`src/rtl/mips_pkg.sv`:
```
// Shared MIPS encodings: opcodes, ALU/mux selects, multicycle control states and control vector.
package mips_pkg;

  localparam logic [5:0] OP_R    = 6'b000000;
  localparam logic [5:0] OP_LW   = 6'b100011;
  localparam logic [5:0] OP_SW   = 6'b101011;
  localparam logic [5:0] OP_BEQ  = 6'b000100;
  localparam logic [5:0] OP_J    = 6'b000010;
  localparam logic [5:0] OP_ADDI = 6'b001000;

  localparam logic [1:0] ALU_SUMA  = 2'b00;
  localparam logic [1:0] ALU_RESTA = 2'b01;
  localparam logic [1:0] ALU_FUNCT = 2'b10;

  localparam logic [1:0] FUENTE_B_REG      = 2'b00;
  localparam logic [1:0] FUENTE_B_CUATRO   = 2'b01;
  localparam logic [1:0] FUENTE_B_EXT      = 2'b10;
  localparam logic [1:0] FUENTE_B_EXT_DESP = 2'b11;

  localparam logic [1:0] FUENTE_PC_ALU    = 2'b00;
  localparam logic [1:0] FUENTE_PC_ALUOUT = 2'b01;
  localparam logic [1:0] FUENTE_PC_SALTO  = 2'b10;

  typedef enum logic [3:0] {
    StRst      = 4'd0,
    StFetch    = 4'd1,
    StDecode   = 4'd2,
    StMemAddr  = 4'd3,
    StMemRead  = 4'd4,
    StMemWb    = 4'd5,
    StMemWrite = 4'd6,
    StExecR    = 4'd7,
    StRWb      = 4'd8,
    StExecI    = 4'd9,
    StIWb      = 4'd10,
    StBranch   = 4'd11,
    StJump     = 4'd12
  } estado_e;

  typedef struct packed {
    logic       pc_escribir;
    logic       pc_escribir_cond;
    logic       i_o_d;
    logic       mem_leer;
    logic       mem_escribir;
    logic       ir_escribir;
    logic       mem_a_reg;
    logic       destino_reg;
    logic       reg_escribir;
    logic       alu_fuente_a;
    logic [1:0] alu_fuente_b;
    logic [1:0] alu_operacion;
    logic [1:0] fuente_pc;
  } control_t;

endpackage

```
`src/rtl/decodificador_estados.sv`:
```
// Pure combinational decode of the multicycle state into the datapath control vector.
module decodificador_estados
  import mips_pkg::*;
(
  input  estado_e  estado_i,
  output control_t control_o
);

  always_comb begin
    control_o = '0;
    unique case (estado_i)
      StFetch: begin
        control_o.mem_leer      = 1'b1;
        control_o.ir_escribir   = 1'b1;
        control_o.pc_escribir   = 1'b1;
        control_o.alu_fuente_b  = FUENTE_B_CUATRO;
        control_o.alu_operacion = ALU_SUMA;
        control_o.fuente_pc     = FUENTE_PC_ALU;
      end
      StDecode: begin
        control_o.alu_fuente_b  = FUENTE_B_EXT_DESP;
        control_o.alu_operacion = ALU_SUMA;
      end
      StMemAddr, StExecI: begin
        control_o.alu_fuente_a  = 1'b1;
        control_o.alu_fuente_b  = FUENTE_B_EXT;
        control_o.alu_operacion = ALU_SUMA;
      end
      StMemRead: begin
        control_o.mem_leer = 1'b1;
        control_o.i_o_d    = 1'b1;
      end
      StMemWrite: begin
        control_o.mem_escribir = 1'b1;
        control_o.i_o_d        = 1'b1;
      end
      StMemWb: begin
        control_o.reg_escribir = 1'b1;
        control_o.mem_a_reg    = 1'b1;
      end
      StExecR: begin
        control_o.alu_fuente_a  = 1'b1;
        control_o.alu_fuente_b  = FUENTE_B_REG;
        control_o.alu_operacion = ALU_FUNCT;
      end
      StRWb: begin
        control_o.reg_escribir = 1'b1;
        control_o.destino_reg  = 1'b1;
      end
      StIWb: control_o.reg_escribir = 1'b1;
      StBranch: begin
        control_o.alu_fuente_a     = 1'b1;
        control_o.alu_fuente_b     = FUENTE_B_REG;
        control_o.alu_operacion    = ALU_RESTA;
        control_o.pc_escribir_cond = 1'b1;
        control_o.fuente_pc        = FUENTE_PC_ALUOUT;
      end
      StJump: begin
        control_o.pc_escribir = 1'b1;
        control_o.fuente_pc   = FUENTE_PC_SALTO;
      end
      default: control_o = '0;
    endcase
  end

endmodule

```
`src/rtl/unidad_control_multiciclo.sv`:
```
// Multicycle MIPS control FSM: state register, next-state, retired count and sticky bad-opcode flag.
module unidad_control_multiciclo
  import mips_pkg::*;
#(
  parameter int unsigned ANCHO_CNT = 32
) (
  input  logic                 clk,
  input  logic                 rst_n,
  input  logic [5:0]           codigo_operacion,
  input  logic                 cero,
  input  logic                 mem_listo,
  output logic                 pc_carga,
  output logic                 i_o_d,
  output logic                 mem_leer,
  output logic                 mem_escribir,
  output logic                 ir_escribir,
  output logic                 mem_a_reg,
  output logic                 destino_reg,
  output logic                 reg_escribir,
  output logic                 alu_fuente_a,
  output logic [1:0]           alu_fuente_b,
  output logic [1:0]           alu_operacion,
  output logic [1:0]           fuente_pc,
  output logic [3:0]           estado,
  output logic                 opcode_invalido,
  output logic [ANCHO_CNT-1:0] instr_completadas
);

  estado_e                estado_q, estado_d;
  logic                   arranque_q;
  logic [ANCHO_CNT-1:0]   cnt_q, cnt_d;
  logic                   invalido_q, invalido_d;
  logic                   retiro;
  control_t               control;

  always_comb begin
    estado_d   = estado_q;
    invalido_d = invalido_q;
    retiro     = 1'b0;
    unique case (estado_q)
      // Held one extra cycle after reset release so FETCH lands on the 2nd edge.
      StRst:   if (arranque_q) estado_d = StFetch;
      StFetch: if (mem_listo) estado_d = StDecode;
      StDecode: begin
        unique case (codigo_operacion)
          OP_R:         estado_d = StExecR;
          OP_LW, OP_SW: estado_d = StMemAddr;
          OP_ADDI:      estado_d = StExecI;
          OP_BEQ:       estado_d = StBranch;
          OP_J:         estado_d = StJump;
          default: begin
            estado_d   = StFetch;
            invalido_d = 1'b1;
          end
        endcase
      end
      StMemAddr: estado_d = (codigo_operacion == OP_SW) ? StMemWrite : StMemRead;
      StMemRead: if (mem_listo) estado_d = StMemWb;
      StMemWrite: begin
        if (mem_listo) begin
          retiro   = 1'b1;
          estado_d = StFetch;
        end
      end
      StExecR: estado_d = StRWb;
      StExecI: estado_d = StIWb;
      StMemWb, StRWb, StIWb, StBranch, StJump: begin
        retiro   = 1'b1;
        estado_d = StFetch;
      end
      default: estado_d = StRst;
    endcase
    cnt_d = retiro ? cnt_q + ANCHO_CNT'(1) : cnt_q;
  end

  always_ff @(posedge clk or negedge rst_n) begin
    if (!rst_n) begin
      estado_q   <= StRst;
      arranque_q <= 1'b0;
      cnt_q      <= '0;
      invalido_q <= 1'b0;
    end else begin
      estado_q   <= estado_d;
      arranque_q <= 1'b1;
      cnt_q      <= cnt_d;
      invalido_q <= invalido_d;
    end
  end

  decodificador_estados u_decodificador (
    .estado_i  (estado_q),
    .control_o (control)
  );

  // FETCH's PC/IR loads only take effect on the cycle memory delivers the word.
  assign pc_carga = (control.pc_escribir & ((estado_q != StFetch) | mem_listo)) |
                    (control.pc_escribir_cond & cero);
  assign ir_escribir       = control.ir_escribir & mem_listo;
  assign i_o_d             = control.i_o_d;
  assign mem_leer          = control.mem_leer;
  assign mem_escribir      = control.mem_escribir;
  assign mem_a_reg         = control.mem_a_reg;
  assign destino_reg       = control.destino_reg;
  assign reg_escribir      = control.reg_escribir;
  assign alu_fuente_a      = control.alu_fuente_a;
  assign alu_fuente_b      = control.alu_fuente_b;
  assign alu_operacion     = control.alu_operacion;
  assign fuente_pc         = control.fuente_pc;
  assign estado            = estado_q;
  assign opcode_invalido   = invalido_q;
  assign instr_completadas = cnt_q;

endmodule
```
`config.mk`:
```
export PLATFORM = ihp-sg13g2
export DESIGN_NAME = unidad_control_multiciclo
export DESIGN_NICKNAME = d
export VERILOG_FILES = /design/src/rtl/mips_pkg.sv /design/src/rtl/decodificador_estados.sv /design/src/rtl/unidad_control_multiciclo.sv
export SDC_FILE = /design/constraint.sdc
export NUM_CORES = 1
export LEC_CHECK = 0
export ABC_AREA = 1
export BUFFER_PORTS_ARGS = -buffer_cell sg13g2_buf_2
export CORE_MARGIN = 30
export CORE_UTILIZATION = 30
export DETAILED_ROUTE_END_ITERATION = 8
export PLACE_DENSITY = 0.62
export SLEW_MARGIN = 20
export SYNTH_ARGS = -nofsm -noshare
export SYNTH_HDL_FRONTEND = slang
export SYNTH_SLANG_ARGS = --single-unit
```
`constraint.sdc`:
```
create_clock -name clk -period 5.5 [get_ports clk]
set_input_delay 1.1 -clock clk [delete_from_list [all_inputs] [get_ports clk]]
set_output_delay 1.1 -clock clk [all_outputs]
set_load 0.05 [all_outputs]
```
# After elaboration in Yosys (flattened, before gate mapping)
# Index checks and enable logic that the tools add are counted.
dict set report classes {
  eq_ne 22
  bitwise_logic 6
  muxes 21
  n_addsub 1
  n_reduce_logical 13
}
# operator n
set op_table {}
lappend op_table {{$pmux 4 s5} 2}
lappend op_table {{$pmux 4 s9} 1}
lappend op_table {{$add 32x1->32 const B} 1}
lappend op_table {{$eq 4x4->1 const B} 5}
lappend op_table {{$eq 4x3->1 const B} 4}
lappend op_table {{$mux 4} 4}
lappend op_table {{$eq 6x6->1 const B} 2}
lappend op_table {{$mux 1} 11}
lappend op_table {{$reduce_or 2->1} 5}
lappend op_table {{$eq 4x2->1 const B} 2}
lappend op_table {{$ne 2x2->1 const B} 4}
lappend op_table {{$eq 6x2->1 const B} 1}
lappend op_table {{$eq 6x3->1 const B} 1}
lappend op_table {{$eq 6x4->1 const B} 1}
lappend op_table {{$logic_not 6->1} 1}
lappend op_table {{$reduce_or 6->1} 1}
lappend op_table {{$reduce_or 5->1} 1}
lappend op_table {{$eq 4x1->1 const B} 1}
lappend op_table {{$logic_not 4->1} 1}
lappend op_table {{$ne 4x1->1 const B} 1}
lappend op_table {{$pmux 2 s2} 1}
lappend op_table {{$reduce_and 4->1} 1}
lappend op_table {{$reduce_or 4->1} 1}
lappend op_table {{$and 1x1->1} 3}
lappend op_table {{6 further kinds} 7}
dict set report word_totals {
  output_inout_bits 52
  word_cells 67
  register_bits 38
}

# Longest topological paths before layout
# Gate-level depths: netlist of run 1.
dict set report depth {
  depth_word 5
  ltp_mapped 16
  ltp_nobuf 15
}

# Cells and area by module
# From an unflattened synthesis of run 1, not the netlist that was laid out.
dict set report hier_totals {
  cells_unflattened 244
  hier_area_um2 3663.2
}
# mod seq_area_each_um2 n_inst cells_per_inst area_each_um2
set modules_own_cells {}
lappend modules_own_cells {unidad_control_multiciclo 1861.6 1 207 3360.2}
lappend modules_own_cells {decodificador_estados 0.0 1 37 303.0}

# Worst setup path after synthesis of run 1
# No wires, ideal clock.
dict set report synth_timing {
  path_type {in2out}
  from {input port mem_listo}
  to {output port pc_carga}
  setup_slack_ns 2.639
  n_path_buf 0
  t_required_ns 4.400
  stages 3
  t_arrival_ns 1.761
  path_cell_list {inv_1 > nor2_1 > nand2b_1}
}
dict set report synth_via {
  elab_chain_cells 3
}
# item line_no
set synth_lines {}
lappend synth_lines {{from (decl)} unidad_control_multiciclo.sv:11} ;# input logic mem_listo,
lappend synth_lines {{$or 1x1->1} unidad_control_multiciclo.sv:96} ;# assign pc_carga = (control.pc_escribir & ((estado_q != StFetch) | mem_listo)) |
lappend synth_lines {{$and 1x1->1} unidad_control_multiciclo.sv:96}
lappend synth_lines {{$or 1x1->1} unidad_control_multiciclo.sv:96}
lappend synth_lines {{to (decl)} unidad_control_multiciclo.sv:12} ;# output logic pc_carga,
# No other way between the ends.

# Final worst setup path of run 1
dict set report layout_timing {
  from {input port mem_listo}
  to {register cnt_q[29] (netlist: instr_completadas[29])}
}
dict set report layout_via {
  elab_chain_cells 2
}
# item line_no
set layout_lines {}
lappend layout_lines {{$mux 1} unidad_control_multiciclo.sv:60} ;# if (mem_listo) begin
lappend layout_lines {{$pmux 1 s2} unidad_control_multiciclo.sv:40} ;# unique case (estado_q)
lappend layout_lines {{to (signal assigned)} unidad_control_multiciclo.sv:85} ;# cnt_q <= cnt_d;
lappend layout_lines {{to (decl)} unidad_control_multiciclo.sv:31} ;# logic [ANCHO_CNT-1:0] cnt_q, cnt_d;
# No other way between the ends.
# A chain may end at the register's enable or synchronous reset.

==> flow_metrics.env, run 1 <==
export IMPL_power_leakage_nw=495
export IMPL_initial_core_util_pct=30.3
export IMPL_postSynthCellCount=226
export IMPL_total_power_w=0.000781
export IMPL_insertion_delay_ns=0.22
export IMPL_period_needed_ns=2.80
export IMPL_taps=0
export IMPL_numCtsBuffers=9
export IMPL_dp_cells=291
export IMPL_start_kind="input port"
export IMPL_drv_fanout=0
export IMPL_dr_pass1_iters=4
export IMPL_dr_total_vias=1639
export IMPL_grt_pass1_vias=1752
export IMPL_critPathArrivalTime_ns=2.90
export IMPL_cts_hold_buf=0
export IMPL_avgSynthCellArea_um2=16.1
export IMPL_yosysTopAreaCellShare_pct=51.2
export IMPL_cts_tree="built"
export IMPL_worst_slew_pin_slew_ns=0.294
export IMPL_io_buffer_count=61
export IMPL_netlist_area_mm2=0.00364
export IMPL_period_share_pct=50.8
export IMPL_dp_hpwl_mm=6.38
export IMPL_clk_pin_slew_ns=0.04
export IMPL_nets=312
export IMPL_rsz0062_at_grt="false"
export IMPL_cts_num_sinks=38
export IMPL_synthTopCellsByArea="dfrbpq_1 51%, nand2_1 7.0%, xnor2_1 6.4%, inv_1 4.5%, nor2_1 3.4%"
export IMPL_drv_slew=0
export IMPL_required_ns=5.60
export IMPL_power_density_mw_per_mm2=182
export IMPL_slew_headroom_pct=88.3
export IMPL_vias_per_cell=5.43
export IMPL_die_x_um=170
export IMPL_io_pins=62
export IMPL_cts_resized=0
export IMPL_first_iter_violations=45
export IMPL_gp_congestion=0.490
export IMPL_synthDistinctLibCells=27
export IMPL_die_h_um=170
export IMPL_top_layer="Metal4"
export IMPL_grt_max_degree=9
export IMPL_syn2layout_area_growth_pct=17.8
export IMPL_hold_violations=0
export IMPL_grt_pass1_wl_mm=11.8
export IMPL_synth_seq_area_share_pct=51.2
export IMPL_design_area_mm2=0.00429
export IMPL_instances_no_fill=302
export IMPL_clk_path_buf_depth=2
export IMPL_metal3WireLength_mm=3.25
export IMPL_finClkSkew_ns=0.00340
export IMPL_fmax_mhz=358
export IMPL_setup_tns_ns=0
export IMPL_ys_warnings_count=1
export IMPL_endpoint_kind="flop"
export IMPL_cap_viol_max_count=0
export IMPL_antenna_found_initial=0
export IMPL_synthesis_nets=236
export IMPL_min_path_type="flop to flop"
export IMPL_drt_total_wl_mm=7.65
export IMPL_outcome="complete, no violations"
export IMPL_avgRoutedWirePerCell_um=25.3
export IMPL_grt_ovfl_total=0
export IMPL_peakVddDrop_uv=1830
export IMPL_ys_seq_elements=38
export IMPL_wl_metal2_mm=4.31
export IMPL_crit_type="input port to flop"
export IMPL_crit_fanout=8
export IMPL_utilization_pct=35.7
export IMPL_multi_input_area_mm2=0.00146
export IMPL_diodes=0
export IMPL_drcViolationCount=0
export IMPL_postPlaceCellArea_mm2=0.00414
export IMPL_cts_root_buf="buf_4"
export IMPL_grt_use_total_pct=3.73
export IMPL_cts_max_level=3
export IMPL_placementRows=29
export IMPL_final_seq_area_mm2=0.00186
export IMPL_cts_setup_buffers=0
export IMPL_synth_flop_cell="dfrbpq_1"
export IMPL_detail_route_antenna_nets=0
export IMPL_route_metal4_wl_um=101
export IMPL_finalSetupViolations=0
export IMPL_dieArea_mm2=0.0289
export IMPL_drive_above_1_share_pct=29.8
export IMPL_fill_cells=805
export IMPL_coreArea_mm2=0.0120
export IMPL_yosys_area_top_type="dfrbpq_1"
==> synthesized netlist by cell type (all sizes together) (3+ instances only) <==
library cell and n:
a21oi 8, o21ai 9, dfrbpq 38, nand4 6, nand3 9, buf 3, nand2 41, xnor2 16
nor3 10, nor2b 8, nand2b 5, nor2 24, xor2 6, nor4 3, inv 34
==> cells by family (layout without fill, tap and decap cells) <==
family | after synthesis | in the layout | synth area share, %
AND/OR/NAND/NOR | 108 | 108 | 26.2
XOR/XNOR | 22 | 22 | 8.78
buffers and inverters | 37 | 113 | 8.38
AO/OA/AOI/OAI | 20 | 20 | 5.23
flip-flops | 38 | 38 | 51.2
other | 1 | 1 | 0.200
==> metrics by stage <==
stage	setup WS, ns	hold WS [ns]
after CTS	2.71	0.281
after global routing	2.42	0.295
after floorplan	2.64	0.405
after global placement	2.63	0.264
final	2.70	0.280
after detailed placement	2.47	0.266
==> flip-flops by register name, summed over array words and instances (netlist names) <==
register	cells
instr_completadas	32
estado	4
arranque_q	1
opcode_invalido	1
==> cells in the final DEF, fill, tap and decap left out, types with 2 or more instances in the layout <==
cell      count
xnor2_1      16
nand2_1      35
a22oi_1       2
dfrbpq_1     38
nor4_1        3
nor3_2        3
inv_2         2
o21ai_1       9
nor2_2        7
nor3_1        7
buf_4         9
nand4_1       6
buf_2        61
a21oi_1       8
nand2b_1      5
nor2_1       17
nor2b_1       8
xor2_1        6
nand3_1       9
nand2_2       6
inv_1        32
buf_1         7
==> report_power, final <==
part / switching (W) / total [W] / internal, W
Combinational: 0.000168 / 0.000236 / 0.0000678
Clock: 0.0000623 / 0.000124 / 0.0000610
Sequential: 0.0000203 / 0.000421 / 0.000401
Total: 0.000251 / 0.000781 / 0.000530
==> critical path, cell delays in order <==
cell and delay, ns:
buf_2 0.06, nand3_1 0.10, nand2_2 0.11, nand4_1 0.26
nor3_2 0.29, nand4_1 0.32, nor3_2 0.24, nand3_1 0.22
nor3_2 0.10, nor2b_1 0.05, nor2_1 0.05
==> final timing paths <==
path,startpoint,to,slack [ns],cells past startpoint
worst max-delay path,mem_listo,instr_completadas[29]$_DFFE_PN0P_,2.70,11
max in group asynchronous,rst_n,opcode_invalido$_DFFE_PN0P_,3.90,3
worst min-delay path,opcode_invalido$_DFFE_PN0P_,opcode_invalido$_DFFE_PN0P_,0.28,2
min in group asynchronous,rst_n,instr_completadas[16]$_DFFE_PN0P_,1.06,1
worst max register to register,estado[0]$_DFFE_PN0P_,instr_completadas[29]$_DFFE_PN0P_,2.99,15
worst min register to register,opcode_invalido$_DFFE_PN0P_,opcode_invalido$_DFFE_PN0P_,0.28,2
==> area by class of cell <==
class                      count  area share [%]
multi-input combinational    150            34.2
clock inverter                 2           0.254
sequential                    38            43.4
clock buffer                   9            3.05
inverter                      34            4.83
timing repair buffer          68            14.1
tie                            1           0.169
==> metal layers <==
layer   up-vias  GRT usage (%)
Metal4        0              0
Metal3       30           5.72
Metal1      897              -
Metal2      712           9.63
Metal5        -              0
(Power assumes the default switching activity.)
==> run 2: changes to the inputs <==
--- a/config.mk
+++ b/config.mk
@@ -5,12 +5,12 @@
 export SDC_FILE = /design/constraint.sdc
 export NUM_CORES = 1
 export LEC_CHECK = 0
-export ABC_AREA = 1
+export ABC_AREA = 0
 export BUFFER_PORTS_ARGS = -buffer_cell sg13g2_buf_2
 export CORE_MARGIN = 30
 export CORE_UTILIZATION = 30
 export DETAILED_ROUTE_END_ITERATION = 8
-export PLACE_DENSITY = 0.62
+export PLACE_DENSITY = 0.63
 export SLEW_MARGIN = 20
 export SYNTH_ARGS = -nofsm -noshare
 export SYNTH_HDL_FRONTEND = slang
==> constraint.sdc (replaced) <==
create_clock -name clk -period 2.29 [get_ports clk]
set_input_delay 0.458 -clock clk [delete_from_list [all_inputs] [get_ports clk]]
set_output_delay 0.458 -clock clk [all_outputs]
set_load 0.05 [all_outputs]
==> run 2 against run 1 <==
Against the previous run: wire length is 5.0% higher; via count grew 3.1%; synthesized area is 0.25% lower; synthesized cell count is 8.0% lower; critical endpoint is now pc_carga; highest routed layer unchanged.
==> flow_metrics.env, run 2 <==
export IMPL_die_h_um=170
export IMPL_synthTopCellsByArea="dfrbpq_1 51%, xnor2_1 8.4%, xor2_1 5.6%, nand2_1 3.4%, nand4_1 3.3%"
export IMPL_grt_pass1_vias=1743
export IMPL_largest_reg_flops=32
export IMPL_clk_pin_slew_ns=0.04
export IMPL_cts_root_buf="buf_4"
export IMPL_required_ns=1.83
export IMPL_fill_cells=797
export IMPL_metal3WireLength_mm=3.65
export IMPL_min_path_type="flop to flop"
export IMPL_synth_seq_area_share_pct=51.3
export IMPL_period_needed_ns=1.69
export IMPL_postSynthCellCount=208
export IMPL_crit_fanout=8
export IMPL_final_seq_area_mm2=0.00186
export IMPL_io_buffer_count=61
export IMPL_drcViolationCount=0
export IMPL_nets=296
export IMPL_first_iter_violations=108
export IMPL_multi_input_area_mm2=0.00165
export IMPL_taps=0
export IMPL_drv_fanout=0
export IMPL_period_share_pct=73.6
export IMPL_drt_total_wl_mm=8.04
export IMPL_worst_slew_pin_slew_ns=0.380
export IMPL_dr_pass1_iters=4
export IMPL_vias_per_cell=5.91
export IMPL_yosys_area_top_type="dfrbpq_1"
export IMPL_total_power_w=0.00192
export IMPL_power_density_mw_per_mm2=442
export IMPL_clkPwrFrac_pct=15.4
export IMPL_p_int_w=0.00131
export IMPL_wl_metal2_mm=4.33
export IMPL_detail_route_antenna_nets=0
export IMPL_power_leakage_nw=491
export IMPL_clk_path_buf_depth=2
export IMPL_p_seq_share_pct=53.1
export IMPL_design_area_mm2=0.00436
export IMPL_io_pins=62
export IMPL_final_cell_mix="61 x buf_2, 38 x dfrbpq_1, 21 x xnor2_1"
export IMPL_coreArea_mm2=0.0120
export IMPL_synth_flop_cell="dfrbpq_1"
export IMPL_endpoint_kind="output port"
export IMPL_critPathArrivalTime_ns=1.23
export IMPL_postPlaceCellArea_mm2=0.00421
export IMPL_utilization_pct=36.3
export IMPL_cts_num_sinks=38
export IMPL_grt_ovfl_total=0
export IMPL_synth_common_cells="38 x dfrbpq_1, 21 x xnor2_1, 17 x nand2_1, 14 x xor2_1, 12 x nand3_1"
export IMPL_crit_type="flop to output port"
export IMPL_avgRoutedWirePerCell_um=28.1
export IMPL_cts_tree="built"
export IMPL_yosysMostFrequentCell="dfrbpq_1"
export IMPL_cts_max_level=3
export IMPL_route_metal4_wl_um=55
export IMPL_slew_headroom_pct=84.8
export IMPL_cts_setup_buffers=0
export IMPL_drv_slew=0
export IMPL_finClkSkew_ns=0.00558
export IMPL_mostFrequentLayoutCell="buf_2"
export IMPL_grt_pass1_wl_mm=12.4
export IMPL_dp_slack_ns=0.638
export IMPL_yosysTopAreaCellShare_pct=51.3
export IMPL_diodes=0
export IMPL_peakVddDrop_uv=3420
export IMPL_cap_viol_max_count=0
export IMPL_synthDistinctLibCells=28
export IMPL_hold_violations=0
export IMPL_p_sw_share_pct=32.1
export IMPL_grt_use_total_pct=3.94
export IMPL_dp_hpwl_mm=6.50
export IMPL_gp_congestion=0.502
export IMPL_finalSetupViolations=0
export IMPL_dieArea_mm2=0.0289
export IMPL_grt_max_degree=9
export IMPL_setup_tns_ns=0
export IMPL_ys_warnings_count=1
export IMPL_numCtsBuffers=9
export IMPL_switchingPower_w=0.000617
export IMPL_syn2layout_area_growth_pct=20.0
export IMPL_antenna_found_initial=0
export IMPL_ys_seq_elements=38
export IMPL_synthesis_nets=218
export IMPL_fmax_mhz=593
export IMPL_avgSynthCellArea_um2=17.4
export IMPL_cts_resized=0
export IMPL_outcome="complete, no violations"
export IMPL_rsz0062_at_grt="false"
export IMPL_cts_hold_buf=0
export IMPL_dr_total_vias=1689
export IMPL_netlist_area_mm2=0.00363
export IMPL_fin_ws_ns=0.604
export IMPL_initial_core_util_pct=30.2
export IMPL_drive_above_1_share_pct=25.9
export IMPL_insertion_delay_ns=0.23
export IMPL_die_x_um=170
export IMPL_p_comb_share_pct=31.5
export IMPL_start_kind="flop"
export IMPL_placementRows=29
[run 2: metrics by stage]
stage,std cells,hold WS (ns)
final,286,0.287
after global routing,286,0.298
after CTS,286,0.290
after detailed placement,275,0.279
after global placement,275,0.277
after floorplan,208,0.401
[run 2: critical path, stage by stage (launching register included)]
cell	delay, ns
dfrbpq_1	0.19
buf_1	0.16
inv_1	0.14
nor4_1	0.25
a21oi_1	0.07
nand2b_1	0.05
buf_2	0.15
[run 2: path summary, 6_finish.rpt]
kind                                                   start  slack, ns  depth (start not counted)                                 to
setup / recovery                       estado[3]$_DFFE_PN0P_       0.60                          6                           pc_carga
hold / removal             instr_completadas[31]$_DFFE_PN0P_       0.29                          1  instr_completadas[31]$_DFFE_PN0P_
setup reg to reg                       estado[3]$_DFFE_PN0P_       0.79                          7  instr_completadas[31]$_DFFE_PN0P_
hold reg to reg            instr_completadas[31]$_DFFE_PN0P_       0.29                          1  instr_completadas[31]$_DFFE_PN0P_
max in group asynchronous                              rst_n       1.34                          3  instr_completadas[15]$_DFFE_PN0P_
min in group asynchronous                              rst_n       0.43                          1   instr_completadas[5]$_DFFE_PN0P_
[run 2: power by group through the flow]
stage	Combinational, W	Sequential, W	Clock, W
6_report	0.000606	0.00102	0.000296
5_1_grt	0.000653	0.00103	0.000339
4_1_cts	0.000616	0.00102	0.000309
3_5_place_dp	0.000615	0.00103	0
3_3_place_gp	0.000613	0.00103	0
2_1_floorplan	0.000329	0.00113	0
[run 2: cells by family (layout without fill, tap and decap cells)]
| group | count (synthesis) | count (layout) | synth area share, % |
|---|---|---|---|
| XOR/XNOR | 35 | 35 | 14.0 |
| buffers and inverters | 15 | 93 | 2.90 |
| other | 1 | 1 | 0.200 |
| flip-flops | 38 | 38 | 51.3 |
| AND/OR/NAND/NOR | 95 | 95 | 25.3 |
| AO/OA/AOI/OAI | 24 | 24 | 6.35 |
[run 2: routing by layer]
layer,track usage [%],vias to the layer above,part of all wire [%]
Metal1,-,910,-
Metal2,9.85,763,54
Metal3,6.31,16,45
Metal4,0,0,0.68
Metal5,0,-,0
[run 2: layout make-up]
| cell class | count | share of cell area (%) |
|---|---|---|
| clock buffer | 9 | 3.00 |
| clock inverter | 2 | 0.250 |
| inverter | 8 | 1.00 |
| multi-input combinational | 154 | 38.0 |
| sequential | 38 | 42.7 |
| tie | 1 | 0.167 |
| timing repair buffer | 74 | 14.9 |
==> run 3: changes to the inputs <==
==> constraint.sdc (replaced) <==
create_clock -name clk -period 1.4 [get_ports clk]
set_input_delay 0.28 -clock clk [delete_from_list [all_inputs] [get_ports clk]]
set_output_delay 0.28 -clock clk [all_outputs]
set_load 0.05 [all_outputs]
==> run 3 against run 2 <==
Against the previous run: sequential power rose by 67%; worst setup slack lost 0.55 ns; largest power group unchanged; non-clock buffer count is 16 higher.
==> flow_metrics.env, run 3 (synthesized netlist as in run 2, its figures left out) <==
export IMPL_outcome="complete, no violations"
export IMPL_antenna_found_initial=0
export IMPL_r2r_slack_ns=0.10
export IMPL_mostFrequentLayoutCell="buf_2"
export IMPL_crit_chain="buf_2 > inv_2 > nand2_2 > nor2_2 > a21oi_1 > nand2b_1 > buf_4"
export IMPL_cpPeakStageDelay_ns=0.22
export IMPL_clk_path_buf_depth=2
export IMPL_dieArea_mm2=0.0289
export IMPL_period_needed_ns=1.34
export IMPL_required_ns=1.12
export IMPL_io_pins=62
export IMPL_grt_ovfl_total=0
export IMPL_diodes=0
export IMPL_grt_pass1_wl_mm=11.9
export IMPL_drv_slew=0
export IMPL_gp_congestion=0.502
export IMPL_start_kind="flop"
export IMPL_clk_pin_slew_ns=0.04
export IMPL_fmax_mhz=745
export IMPL_vias_per_cell=5.58
export IMPL_placementRows=29
export IMPL_crit_type="flop to output port"
export IMPL_detail_route_antenna_nets=0
export IMPL_nets=312
export IMPL_grt_use_total_pct=3.80
export IMPL_period_share_pct=95.9
export IMPL_grt_max_degree=9
export IMPL_cts_root_buf="buf_4"
export IMPL_power_density_mw_per_mm2=713
export IMPL_cts_tree="built"
export IMPL_finalSetupViolations=0
export IMPL_critPathArrivalTime_ns=1.06
export IMPL_slew_headroom_pct=89.9
export IMPL_min_from="instr_completadas[31]$_DFFE_PN0P_"
export IMPL_finClkSkew_ns=0.00545
export IMPL_initial_core_util_pct=30.2
export IMPL_min_path_type="flop to flop"
export IMPL_cts_num_sinks=38
export IMPL_grt_pass1_vias=1754
export IMPL_worst_slew_pin_slew_ns=0.253
export IMPL_min_path_cells=1
export IMPL_cts_setup_buffers=0
export IMPL_final_cell_mix="65 x buf_2, 34 x dfrbpq_1, 27 x buf_1"
export IMPL_crit_fanout=6
export IMPL_taps=0
export IMPL_die_x_um=170
export IMPL_rsz0062_at_grt="true"
export IMPL_die_h_um=170
export IMPL_avgRoutedWirePerCell_um=26.1
export IMPL_dp_hpwl_mm=6.55
export IMPL_cts_hold_buf=0
export IMPL_io_buffer_count=61
export IMPL_cap_viol_max_count=0
export IMPL_design_area_mm2=0.00459
export IMPL_cts_max_level=3
export IMPL_r2r_cells=7
export IMPL_drcViolationCount=0
export IMPL_drive_above_1_share_pct=30.6
export IMPL_insertion_delay_ns=0.22
export IMPL_dr_pass1_iters=4
export IMPL_dr_total_vias=1714
export IMPL_hold_violations=0
export IMPL_power_leakage_nw=482
export IMPL_reg2reg_to="instr_completadas[13]$_DFFE_PN0P_"
export IMPL_drt_total_wl_mm=8.02
export IMPL_drv_fanout=0
export IMPL_syn2layout_area_growth_pct=26.4
export IMPL_peakVddDrop_uv=7620
export IMPL_utilization_pct=38.2
export IMPL_cp_slowest_cell="dfrbpq_2"
export IMPL_postPlaceCellArea_mm2=0.00438
export IMPL_whs_endpoint="instr_completadas[31]$_DFFE_PN0P_"
export IMPL_endpoint_kind="output port"
export IMPL_numCtsBuffers=9
export IMPL_coreArea_mm2=0.0120
export IMPL_r2r_start="instr_completadas[7]$_DFFE_PN0P_"
export IMPL_first_iter_violations=50
export IMPL_largest_reg_flops=32
run 3: changes by cell type in the layout (fill, tap and decap cells not counted), sizes merged:
cell	previous run	this run
buf	83	104
run 3: worst max-delay path, delay by kind of cell, from the launching register on:
kind | cells | cell delay, ns
buf+inv | 3 | 0.30
flops | 1 | 0.22
simple gates | 3 | 0.24
compound gates | 1 | 0.09
run 3: what timing repair did:
action,in CTS,in global routing
endpoints found under the setup margin,3,9
gates resized for setup,4,7
pin swaps,0,3
run 3: worst max path at each step:
stage / cells past startpoint / slack (ns) / endpoint / startpoint
after floorplan: 4 / -0.08 / pc_carga / estado[1]$_DFFE_PN0P_
after global placement: 8 / 0.1 / instr_completadas[25]$_DFFE_PN0P_ / mem_listo
after detailed placement: 8 / 0.06 / instr_completadas[27]$_DFFE_PN0P_ / mem_listo
after CTS: 5 / 0.000009 / alu_fuente_a / estado[0]$_DFFE_PN0P_
after global routing: 7 / -0.03 / pc_carga / estado[2]$_DFFE_PN0P_
final: 7 / 0.06 / pc_carga / estado[2]$_DFFE_PN0P_
run 3: metal layers:
layer	wire, um	share of wire, %	track usage [%]	vias to the layer above
Metal4	123	1.5	0	0
Metal3	3520	44	6.19	20
Metal5	0	0	0	-
Metal1	-	-	-	945
Metal2	4380	55	9.34	749
run 3: layout make-up:
type / count / area, um^2
Sequential cell: 38 / 1870
Tie cell: 1 / 7.26
Fill cell: 770 / 7410
Timing Repair Buffer: 90 / 793
Multi-Input combinational cell: 154 / 1690
Clock buffer: 14 / 167
Inverter: 8 / 45.4
Clock inverter: 2 / 10.9
run 3: stage by stage:
step	cells	hold slack [ns]	setup TNS (ns)	setup WS [ns]	power [W]
floorplan	208	0.377	-0.0819	-0.0819	0.00241
global placement	291	0.271	0	0.0991	0.00273
detailed placement	291	0.274	0	0.0555	0.00274
CTS	307	0.285	0	0.00000933	0.00329
global route	307	0.294	-0.0330	-0.0330	0.00341
finish	307	0.281	0	0.0571	0.00327
run 3: where the power goes:
part	internal [W]	switching, W
combinational	0.000339	0.000704
sequential	0.00161	0.0000897
clock	0.000280	0.000250
total	0.00223	0.00104
